[src/rtl/firebird7_in_gate1_ijtag_tdr_initiator.sv]
// IJTAG initiator: runs one capture-shift-(update) sequence on a single TDR per request
// and returns the TDR contents that were captured during that sequence.
module firebird7_in_gate1_ijtag_tdr_initiator #(
   parameter int TDR_WIDTH = 4
) (
   input  logic                 ijtag_tck,
   input  logic                 ijtag_reset,
   input  logic                 req_valid,
   output logic                 req_ready,
   input  logic                 req_write,
   input  logic [TDR_WIDTH-1:0] req_wdata,
   output logic                 rsp_valid,
   output logic [TDR_WIDTH-1:0] rsp_rdata,
   output logic                 busy,
   output logic                 ijtag_sel,
   output logic                 ijtag_ce,
   output logic                 ijtag_se,
   output logic                 ijtag_ue,
   output logic                 ijtag_si,
   input  logic                 ijtag_so
);
   localparam int CNT_W = $clog2(TDR_WIDTH) + 1;
   localparam logic [CNT_W-1:0] CNT_LAST = CNT_W'(TDR_WIDTH - 1);

   typedef enum logic [2:0] {
      S_IDLE    = 3'd0,
      S_CAPTURE = 3'd1,
      S_SHIFT   = 3'd2,
      S_UPDATE  = 3'd3,
      S_DONE    = 3'd4
   } state_t;

   state_t               state_q;
   logic [TDR_WIDTH-1:0] wbuf_q;
   logic [TDR_WIDTH-1:0] wbuf_d;
   logic [TDR_WIDTH-1:0] rbuf_q;
   logic [TDR_WIDTH-1:0] rbuf_d;
   logic [TDR_WIDTH-1:0] rsp_rdata_q;
   logic [CNT_W-1:0]     cnt_q;
   logic [CNT_W-1:0]     cnt_d;
   logic                 write_q;
   logic                 req_ready_q;
   logic                 busy_q;
   logic                 rsp_valid_q;
   logic                 sel_q;
   logic                 ce_q;
   logic                 se_q;
   logic                 ue_q;
   logic                 si_q;

   // Shift-step next values; the TDR shifts toward bit 0, so ijtag_so enters at the top.
   always_comb begin
      wbuf_d = wbuf_q >> 1;
      rbuf_d = '0;
      rbuf_d[TDR_WIDTH-1] = ijtag_so;
      for (int i = 0; i < TDR_WIDTH - 1; i++) begin
         rbuf_d[i] = rbuf_q[i+1];
      end
      cnt_d = cnt_q + CNT_W'(1);
   end

   // Sequencer; every output is a flop loaded together with the state it belongs to.
   always_ff @(posedge ijtag_tck) begin
      if (!ijtag_reset) begin
         state_q     <= S_IDLE;
         wbuf_q      <= '0;
         rbuf_q      <= '0;
         rsp_rdata_q <= '0;
         cnt_q       <= '0;
         write_q     <= 1'b0;
         req_ready_q <= 1'b1;
         busy_q      <= 1'b0;
         rsp_valid_q <= 1'b0;
         sel_q       <= 1'b0;
         ce_q        <= 1'b0;
         se_q        <= 1'b0;
         ue_q        <= 1'b0;
         si_q        <= 1'b0;
      end else begin
         case (state_q)
            S_IDLE: begin
               if (req_valid && req_ready_q) begin
                  wbuf_q      <= req_wdata;
                  write_q     <= req_write;
                  rbuf_q      <= '0;
                  req_ready_q <= 1'b0;
                  busy_q      <= 1'b1;
                  sel_q       <= 1'b1;
                  ce_q        <= 1'b1;
                  state_q     <= S_CAPTURE;
               end else begin
                  state_q <= S_IDLE;
               end
            end
            S_CAPTURE: begin
               cnt_q   <= '0;
               ce_q    <= 1'b0;
               se_q    <= 1'b1;
               si_q    <= wbuf_q[0];
               state_q <= S_SHIFT;
            end
            S_SHIFT: begin
               wbuf_q <= wbuf_d;
               rbuf_q <= rbuf_d;
               cnt_q  <= cnt_d;
               if (cnt_q == CNT_LAST) begin
                  se_q <= 1'b0;
                  si_q <= 1'b0;
                  if (write_q) begin
                     ue_q    <= 1'b1;
                     state_q <= S_UPDATE;
                  end else begin
                     sel_q       <= 1'b0;
                     rsp_valid_q <= 1'b1;
                     rsp_rdata_q <= rbuf_d;
                     state_q     <= S_DONE;
                  end
               end else begin
                  si_q <= wbuf_d[0];
               end
            end
            S_UPDATE: begin
               ue_q        <= 1'b0;
               sel_q       <= 1'b0;
               rsp_valid_q <= 1'b1;
               rsp_rdata_q <= rbuf_q;
               state_q     <= S_DONE;
            end
            S_DONE: begin
               rsp_valid_q <= 1'b0;
               busy_q      <= 1'b0;
               req_ready_q <= 1'b1;
               state_q     <= S_IDLE;
            end
            default: begin
               state_q     <= S_IDLE;
               req_ready_q <= 1'b1;
               busy_q      <= 1'b0;
               rsp_valid_q <= 1'b0;
               sel_q       <= 1'b0;
               ce_q        <= 1'b0;
               se_q        <= 1'b0;
               ue_q        <= 1'b0;
               si_q        <= 1'b0;
            end
         endcase
      end
   end

   assign req_ready = req_ready_q;
   assign busy      = busy_q;
   assign rsp_valid = rsp_valid_q;
   assign rsp_rdata = rsp_rdata_q;
   assign ijtag_sel = sel_q;
   assign ijtag_ce  = ce_q;
   assign ijtag_se  = se_q;
   assign ijtag_ue  = ue_q;
   assign ijtag_si  = si_q;
endmodule

[config.mk]
export PLATFORM = asap7
export DESIGN_NAME = firebird7_in_gate1_ijtag_tdr_initiator
export DESIGN_NICKNAME = d
export VERILOG_FILES = /design/src/rtl/firebird7_in_gate1_ijtag_tdr_initiator.sv
export SDC_FILE = /design/constraint.sdc
export NUM_CORES = 1
export LEC_CHECK = 0
export BUFFER_PORTS_ARGS = -buffer_cell BUFx2_ASAP7_75t_R
export CORE_MARGIN = 1
export CORE_UTILIZATION = 29
export CORNER = TC
export CTS_BUF_LIST = BUFx8_ASAP7_75t_R
export CTS_CLUSTER_DIAMETER = 10
export DETAILED_ROUTE_END_ITERATION = 8
export RECOVER_POWER = 100
export SYNTH_ARGS = -nofsm -noshare
export SYNTH_HDL_FRONTEND = slang
export SYNTH_SLANG_ARGS = --single-unit
[constraint.sdc]
# times in ps, capacitances in fF
create_clock -name ijtag_tck -period 600 [get_ports ijtag_tck]
set_clock_uncertainty 10 [all_clocks]
set_input_delay 30 -clock ijtag_tck [delete_from_list [all_inputs] [get_ports ijtag_tck]]
set_output_delay 30 -clock ijtag_tck [all_outputs]
set_load 0.5 [all_outputs]
==> flow_metrics.tcl, run 1 <==
set metrics [dict create \
    dieHeight_um 10.46 \
    critPathMaxFanout 19 \
    ys_seq_elements 27 \
    synth.net_count 174 \
    r2r_end "cnt_q[0]$_SDFFE_PN0P_" \
    dp.cells 239 \
    placed_cell_area_um2 23.21 \
    syn_area_um2 20.73 \
    power.static_leakage_nw 20.99 \
    rows 31 \
    power_mw 0.1339 \
    clk_latency_ps 46 \
    rsz0062_at_grt "no" \
    overflow 0 \
    wl_m3_um 169 \
    die_w_um 10.46 \
    fmax_mhz 2977 \
    ir_drop_v 0.001423 \
    portBuffers 20 \
    clock_sinks 27 \
    num_vias 1459 \
    worstHoldStart "req_wdata[0]" \
    post-place-ws_ps 308.4 \
    core-area_um2 70.51 \
    yosysUniqueCellTypes 32 \
    grt_pass1_vias 1365 \
    highest_layer "M5" \
    cap_violations 0 \
    drt_iter0_markers 72 \
    area_delta_synth_final_pct 14.20 \
    clk_pin_slew_ps 19 \
    maxSlewHeadroom_pct 59.89 \
    stdcell_area_um2 23.68 \
    fin_util_pct 33.58 \
    status "finished clean" \
    cts-root-buf "BUFx8" \
    setup_tns_ps 0 \
    grt_pass1_wl_um 605 \
    fin_ws_ps 264.0 \
    postSynthCellCount 165 \
    ios 21 \
    fillers 360 \
    ys_warn_count 1 \
    fin_crit_sh_pct 55.99 \
    startpoint_type "register" \
    end_kind "register" \
    final_hold_viol_count 0 \
    cts_setup_buffers 0 \
    finalNetCount 191 \
    wl_m2_um 163 \
    worst_pin_slew_ps 128.3 \
    hold_path_depth 3 \
    cts_buffers 3 \
    crit_chain "INVx1 > NAND2x1 > AND3x1 > OA21x2" \
    wire_per_inst_um 1.531 \
    cts_resized 0 \
    clock_path_buffers 2 \
    hp-class "in -> reg" \
    ff2ff_setup_slack_ps 264 \
    hpwlAfterDp_um 276 \
    critPathSlowestCell "DFFHQNx1" \
    powerDensity_nw_per_um2 5654 \
    fp.dieArea_um2 109.3 \
    finalCriticalPeriod_ps 336.0 \
    cts_hold_buf 0 \
    drv_slew 0 \
    drtPass1Iterations 2 \
    m4_length_um 28 \
    setup_viol 0 \
    ant_nets 0 \
    place_congestion 0.5211 \
    required_ps 626 \
    drc 0 \
    cts_tree "done" \
    path_class "reg -> reg" \
    drive_above_1_share_pct 40.33 \
    final_cell_count_no_fill 243 \
    avgSynthCellArea_um2 0.1257 \
    grt_usage_pct 4.306 \
    arrival_ps 362 \
    synth.yosys.seq_area_share_pct 37.97 \
    grt_max_degree 29 \
    viasPerCell 6.004 \
    start_util_pct 29.40 \
    antennaDiodeCount 0 \
    max_stage_delay_ps 107 \
    worst-r2r-cell-count 4 \
    rr_startpoint "state_q[1]$_SDFFE_PN0P_" \
    wirelength_um 372 \
    worstHoldEndpoint "wbuf_q[0]$_SDFFE_PN0P_" \
    cts_max_level 1 \
    holdWs_ps 1.639 \
]
## placed cells by master (no fill, tap or decap)
cell and instances:
NOR2x1 4, BUFx2 20, INVx1 25, AOI221x1 3
AOI21x1 1, AOI211x1 2, OA211x2 14, NAND2x1 10
AND4x1 1, AND2x4 1, AND4x2 1, OA21x2 19
AND2x2 8, INVx2 2, XNOR2x2 1, AND3x1 12
AND5x1 1, DFFHQNx1 27, OR4x1 5, AO221x1 1
OAI21x1 2, OR2x2 1, OR3x1 4, AO21x2 3
AO32x1 1, AO21x1 9, BUFx8 3
## how the worst max path moves through the flow
stage / depth (start not counted) / to / slack (ps) / startpoint
detailed placement: 4 / wbuf_q[3]$_SDFFE_PN0P_ / 308 / state_q[1]$_SDFFE_PN0P_
global placement: 4 / wbuf_q[3]$_SDFFE_PN0P_ / 312 / state_q[1]$_SDFFE_PN0P_
floorplan: 4 / wbuf_q[3]$_SDFFE_PN0P_ / 367 / state_q[0]$_SDFFE_PN0P_
CTS: 4 / wbuf_q[3]$_SDFFE_PN0P_ / 311 / state_q[1]$_SDFFE_PN0P_
finish: 4 / cnt_q[0]$_SDFFE_PN0P_ / 264 / state_q[1]$_SDFFE_PN0P_
global route: 4 / cnt_q[0]$_SDFFE_PN0P_ / 249 / state_q[1]$_SDFFE_PN0P_
## flip-flops by register name, indices dropped and copies added, names as in the netlist
signal,flops
ijtag_ce,1
wbuf_q,4
ijtag_si,1
rsp_rdata,4
req_ready,1
rbuf_q,4
ijtag_se,1
busy,1
state_q,3
ijtag_sel,1
write_q,1
cnt_q,3
rsp_valid,1
ijtag_ue,1
## report_power, final
group / internal [mW] / switching [mW]
clock network: 0.0176 / 0.0169
logic: 0.0166 / 0.0160
registers: 0.0612 / 0.00564
## final cells by class
class                      instances  area (µm²)  share of cell area, %
tap                               62       1.808                  7.635
multi-input combinational        104       10.80                  45.63
sequential                        27       7.873                  33.25
inverter                          26       1.152                  4.865
clock inverter                     1     0.05832                 0.2463
timing repair buffer              20       1.458                  6.158
clock buffer                       3      0.5249                  2.217
## worst max-delay path: cells and delay by family, from the launching register on
kind	cells	cell delay [ps]
AO/OA/AOI/OAI	1	21
AND/OR/NAND/NOR	2	106
flip-flops	1	107
buffers and inverters	1	79
## Yosys cell counts (all sizes together)
master / n / share of area (%)
DFFHQN: 27 / 38
INV: 26 / 5.8
OA21: 19 / 9.4
OA211: 14 / 7.9
AND3: 12 / 5.1
AO21: 12 / 5.3
NAND2: 10 / 4.5
AND2: 9 / 4.1
BUF: 8 / 3.8
OR4: 5 / 2.5
NOR2: 4 / 1.7
OR3: 4 / 1.7
AOI221: 3 / 3.0
AND4: 2 / 1.1
AOI211: 2 / 1.7
OAI21: 2 / 1.1
AND5: 1 / 0.56
AO221: 1 / 0.70
AO32: 1 / 0.56
AOI21: 1 / 0.56
OR2: 1 / 0.42
XNOR2: 1 / 0.77
## logic make-up after synthesis
logic type                share of synthesized area [%]
AOI/OAI and AO/OA                                 30.10
and+or+nand+nor                                   21.59
buffers and inverters                             9.564
DFF                                               37.97
xor gates and xnor gates                         0.7736
## metal layers
layer,vias up,GRT usage [%]
M1,606,-
M2,787,9.973
M3,53,7.935
M4,13,2.021
M5,0,1.147
M6,0,0
M7,-,0
No activity file was read; power rests on OpenSTA's default activity.
==> run 2, diff against run 1 <==
--- a/config.mk
+++ b/config.mk
@@ -5,6 +5,7 @@
 export SDC_FILE = /design/constraint.sdc
 export NUM_CORES = 1
 export LEC_CHECK = 0
+export ABC_AREA = 1
 export BUFFER_PORTS_ARGS = -buffer_cell BUFx2_ASAP7_75t_R
 export CORE_MARGIN = 1
 export CORE_UTILIZATION = 29
==> constraint.sdc (replaced) <==
# times in ps, capacitances in fF
create_clock -name ijtag_tck -period 340 [get_ports ijtag_tck]
set_clock_uncertainty 10 [all_clocks]
set_input_delay 17 -clock ijtag_tck [delete_from_list [all_inputs] [get_ports ijtag_tck]]
set_output_delay 17 -clock ijtag_tck [all_outputs]
set_load 0.5 [all_outputs]
==> flow_metrics.tcl, run 2 <==
set metrics [dict create \
    synth_top_area_share_pct 35.23 \
    rr_startpoint "state_q[0]$_SDFFE_PN0P_" \
    cts_max_level 1 \
    ir_drop_v 0.003152 \
    synth.net_count 186 \
    num_vias 1417 \
    worst-r2r-cell-count 6 \
    syn_area_um2 22.35 \
    die_w_um 10.78 \
    worstHoldEndpoint "wbuf_q[1]$_SDFFE_PN0P_" \
    dieHeight_um 10.78 \
    start_util_pct 29.57 \
    synth.yosys.seq_area_share_pct 35.23 \
    yosysTopAreaCell "DFFHQNx1" \
    grt_pass1_wl_um 584 \
    drc 0 \
    ys_seq_elements 27 \
    cts_buffers 3 \
    hold_path_depth 5 \
    end_kind "register" \
    arrival_ps 334 \
    wire_per_inst_um 1.297 \
    status "finished clean" \
    drive_above_1_share_pct 26.24 \
    required_ps 371 \
    drt_iter0_markers 27 \
    area_delta_synth_final_pct 16.44 \
    fin_ws_ps 36.57 \
    cts_tree "done" \
    fillers 382 \
    startpoint_type "register" \
    grt_pass1_vias 1359 \
    drv_slew 0 \
    ys_top_cells_by_area "DFFHQNx1 35%, OAI21x1 12%, AOI21x1 11%" \
    hp-class "in -> reg" \
    cts-root-buf "BUFx8" \
    finalCriticalPeriod_ps 303.4 \
    viasPerCell 5.327 \
    maxSlewHeadroom_pct 64.27 \
    fin_crit_sh_pct 89.24 \
    yosysUniqueCellTypes 24 \
    drtPass1Iterations 2 \
    r2r_end "rsp_rdata[0]$_SDFFE_PN0P_" \
    finalNetCount 212 \
    portBuffers 20 \
    yosys_most_used_dff "DFFHQNx1" \
    cap_violations 0 \
    powerDensity_nw_per_um2 9813 \
    async_flop_share_pct 0 \
    core-area_um2 75.58 \
    postSynthCellCount 177 \
    grt_max_degree 19 \
    rsz0062_at_grt "no" \
    fin_util_pct 34.43 \
    clk_pin_slew_ps 20 \
    final_hold_viol_count 0 \
    fmax_mhz 3296 \
    post-place-ws_ps 47.11 \
    clk_latency_ps 47 \
    rows 32 \
    wirelength_um 345 \
    clock_path_buffers 2 \
    worst_pin_slew_ps 114.3 \
    ant_nets 0 \
    grt_usage_pct 3.988 \
    clock_sinks 27 \
    holdWs_ps 3.547 \
    overflow 0 \
    power.static_leakage_nw 21.23 \
    ys_top_cells_by_count "27 x DFFHQNx1, 27 x INVx1, 27 x NAND2x1, 23 x OAI21x1, 22 x AOI21x1" \
    setup_viol 0 \
    worstHoldStart "req_wdata[1]" \
    antennaDiodeCount 0 \
    final_cell_mix "28 x INVx1, 27 x NAND2x1, 27 x DFFHQNx1" \
    ff2ff_setup_slack_ps 37 \
    critPathMaxFanout 9 \
    hpwlAfterDp_um 268.2 \
    fp.dieArea_um2 116.2 \
    cts_resized 0 \
    ys_warn_count 1 \
    setup_tns_ps 0 \
    place_congestion 0.5077 \
    avgSynthCellArea_um2 0.1263 \
    final_common_cell "INVx1" \
    path_class "reg -> reg" \
    ios 21 \
]
==> run 2: power by group <==
part           internal (mW)  switching [mW]  leakage, nW
Combinational         0.0268          0.0482         14.4
Sequential             0.109         0.00792         6.00
Clock                 0.0317          0.0317        0.819
==> run 2: final cells by class <==
type	count	area, µm²	share of cell area, %
clock buffer	3	0.5249	2.017
sequential	27	7.873	30.25
tap	64	1.866	7.171
multi-input combinational	111	12.10	46.50
timing repair buffer	27	1.983	7.619
clock inverter	1	0.08748	0.3361
inverter	33	1.589	6.106
==> run 2: metrics by stage <==
step / instances / total power, mW / instance area [µm²]
2_1_floorplan: 177 / 0.1867 / 22.35
3_3_place_gp: 257 / 0.1963 / 25.14
3_5_place_dp: 257 / 0.1966 / 25.14
4_1_cts: 266 / 0.2588 / 26.11
5_1_grt: 266 / 0.2646 / 26.03
6_report: 266 / 0.2554 / 26.03
==> run 2: kinds of logic (layout without fill, tap and decap cells) <==
logic type | count (synthesis) | after routing | synth area share, %
DFF | 27 | 27 | 35.23
xor gates and xnor gates | 1 | 1 | 0.7175
AOI/OAI and AO/OA | 55 | 55 | 28.05
buffers and inverters | 39 | 64 | 10.37
and+or+nand+nor | 55 | 55 | 25.64
==> run 2: per-layer routing <==
metal	GRT usage (%)	vias to the layer above	wire length [µm]	part of all wire, %
M6	0	0	0	0
M3	7.703	41	158	46
M7	0	-	0	0
M2	9.009	754	153	44
M4	1.925	13	26	7.5
M5	0.8148	0	7	2.0
M1	-	609	-	-
==> run 2: worst max-delay path by stage <==
stage                                 start                         to  depth (start not counted)
floorplan           state_q[1]$_SDFFE_PN0P_     wbuf_q[0]$_SDFFE_PN0P_                          6
global placement    state_q[2]$_SDFFE_PN0P_     wbuf_q[2]$_SDFFE_PN0P_                          5
detailed placement  state_q[2]$_SDFFE_PN0P_     wbuf_q[0]$_SDFFE_PN0P_                          5
CTS                 state_q[2]$_SDFFE_PN0P_     wbuf_q[2]$_SDFFE_PN0P_                          5
global route        state_q[0]$_SDFFE_PN0P_  rsp_rdata[3]$_SDFFE_PN0P_                          6
finish              state_q[0]$_SDFFE_PN0P_  rsp_rdata[0]$_SDFFE_PN0P_                          6
==> run 2: repair_timing <==
| item | CTS | global route |
|---|---|---|
| endpoints found under the hold margin | 9 | 0 |
| hold buffers | 5 | 0 |
| setup buffers | 0 | 0 |
==> run 2: worst max-delay path, cell delays in order, from the launching register on <==
cell	delay, ps
DFFHQNx1	64
BUFx2	42
INVx1	45
OAI21x1	52
NOR2x1	48
NAND2x1	23
AOI21x1	11
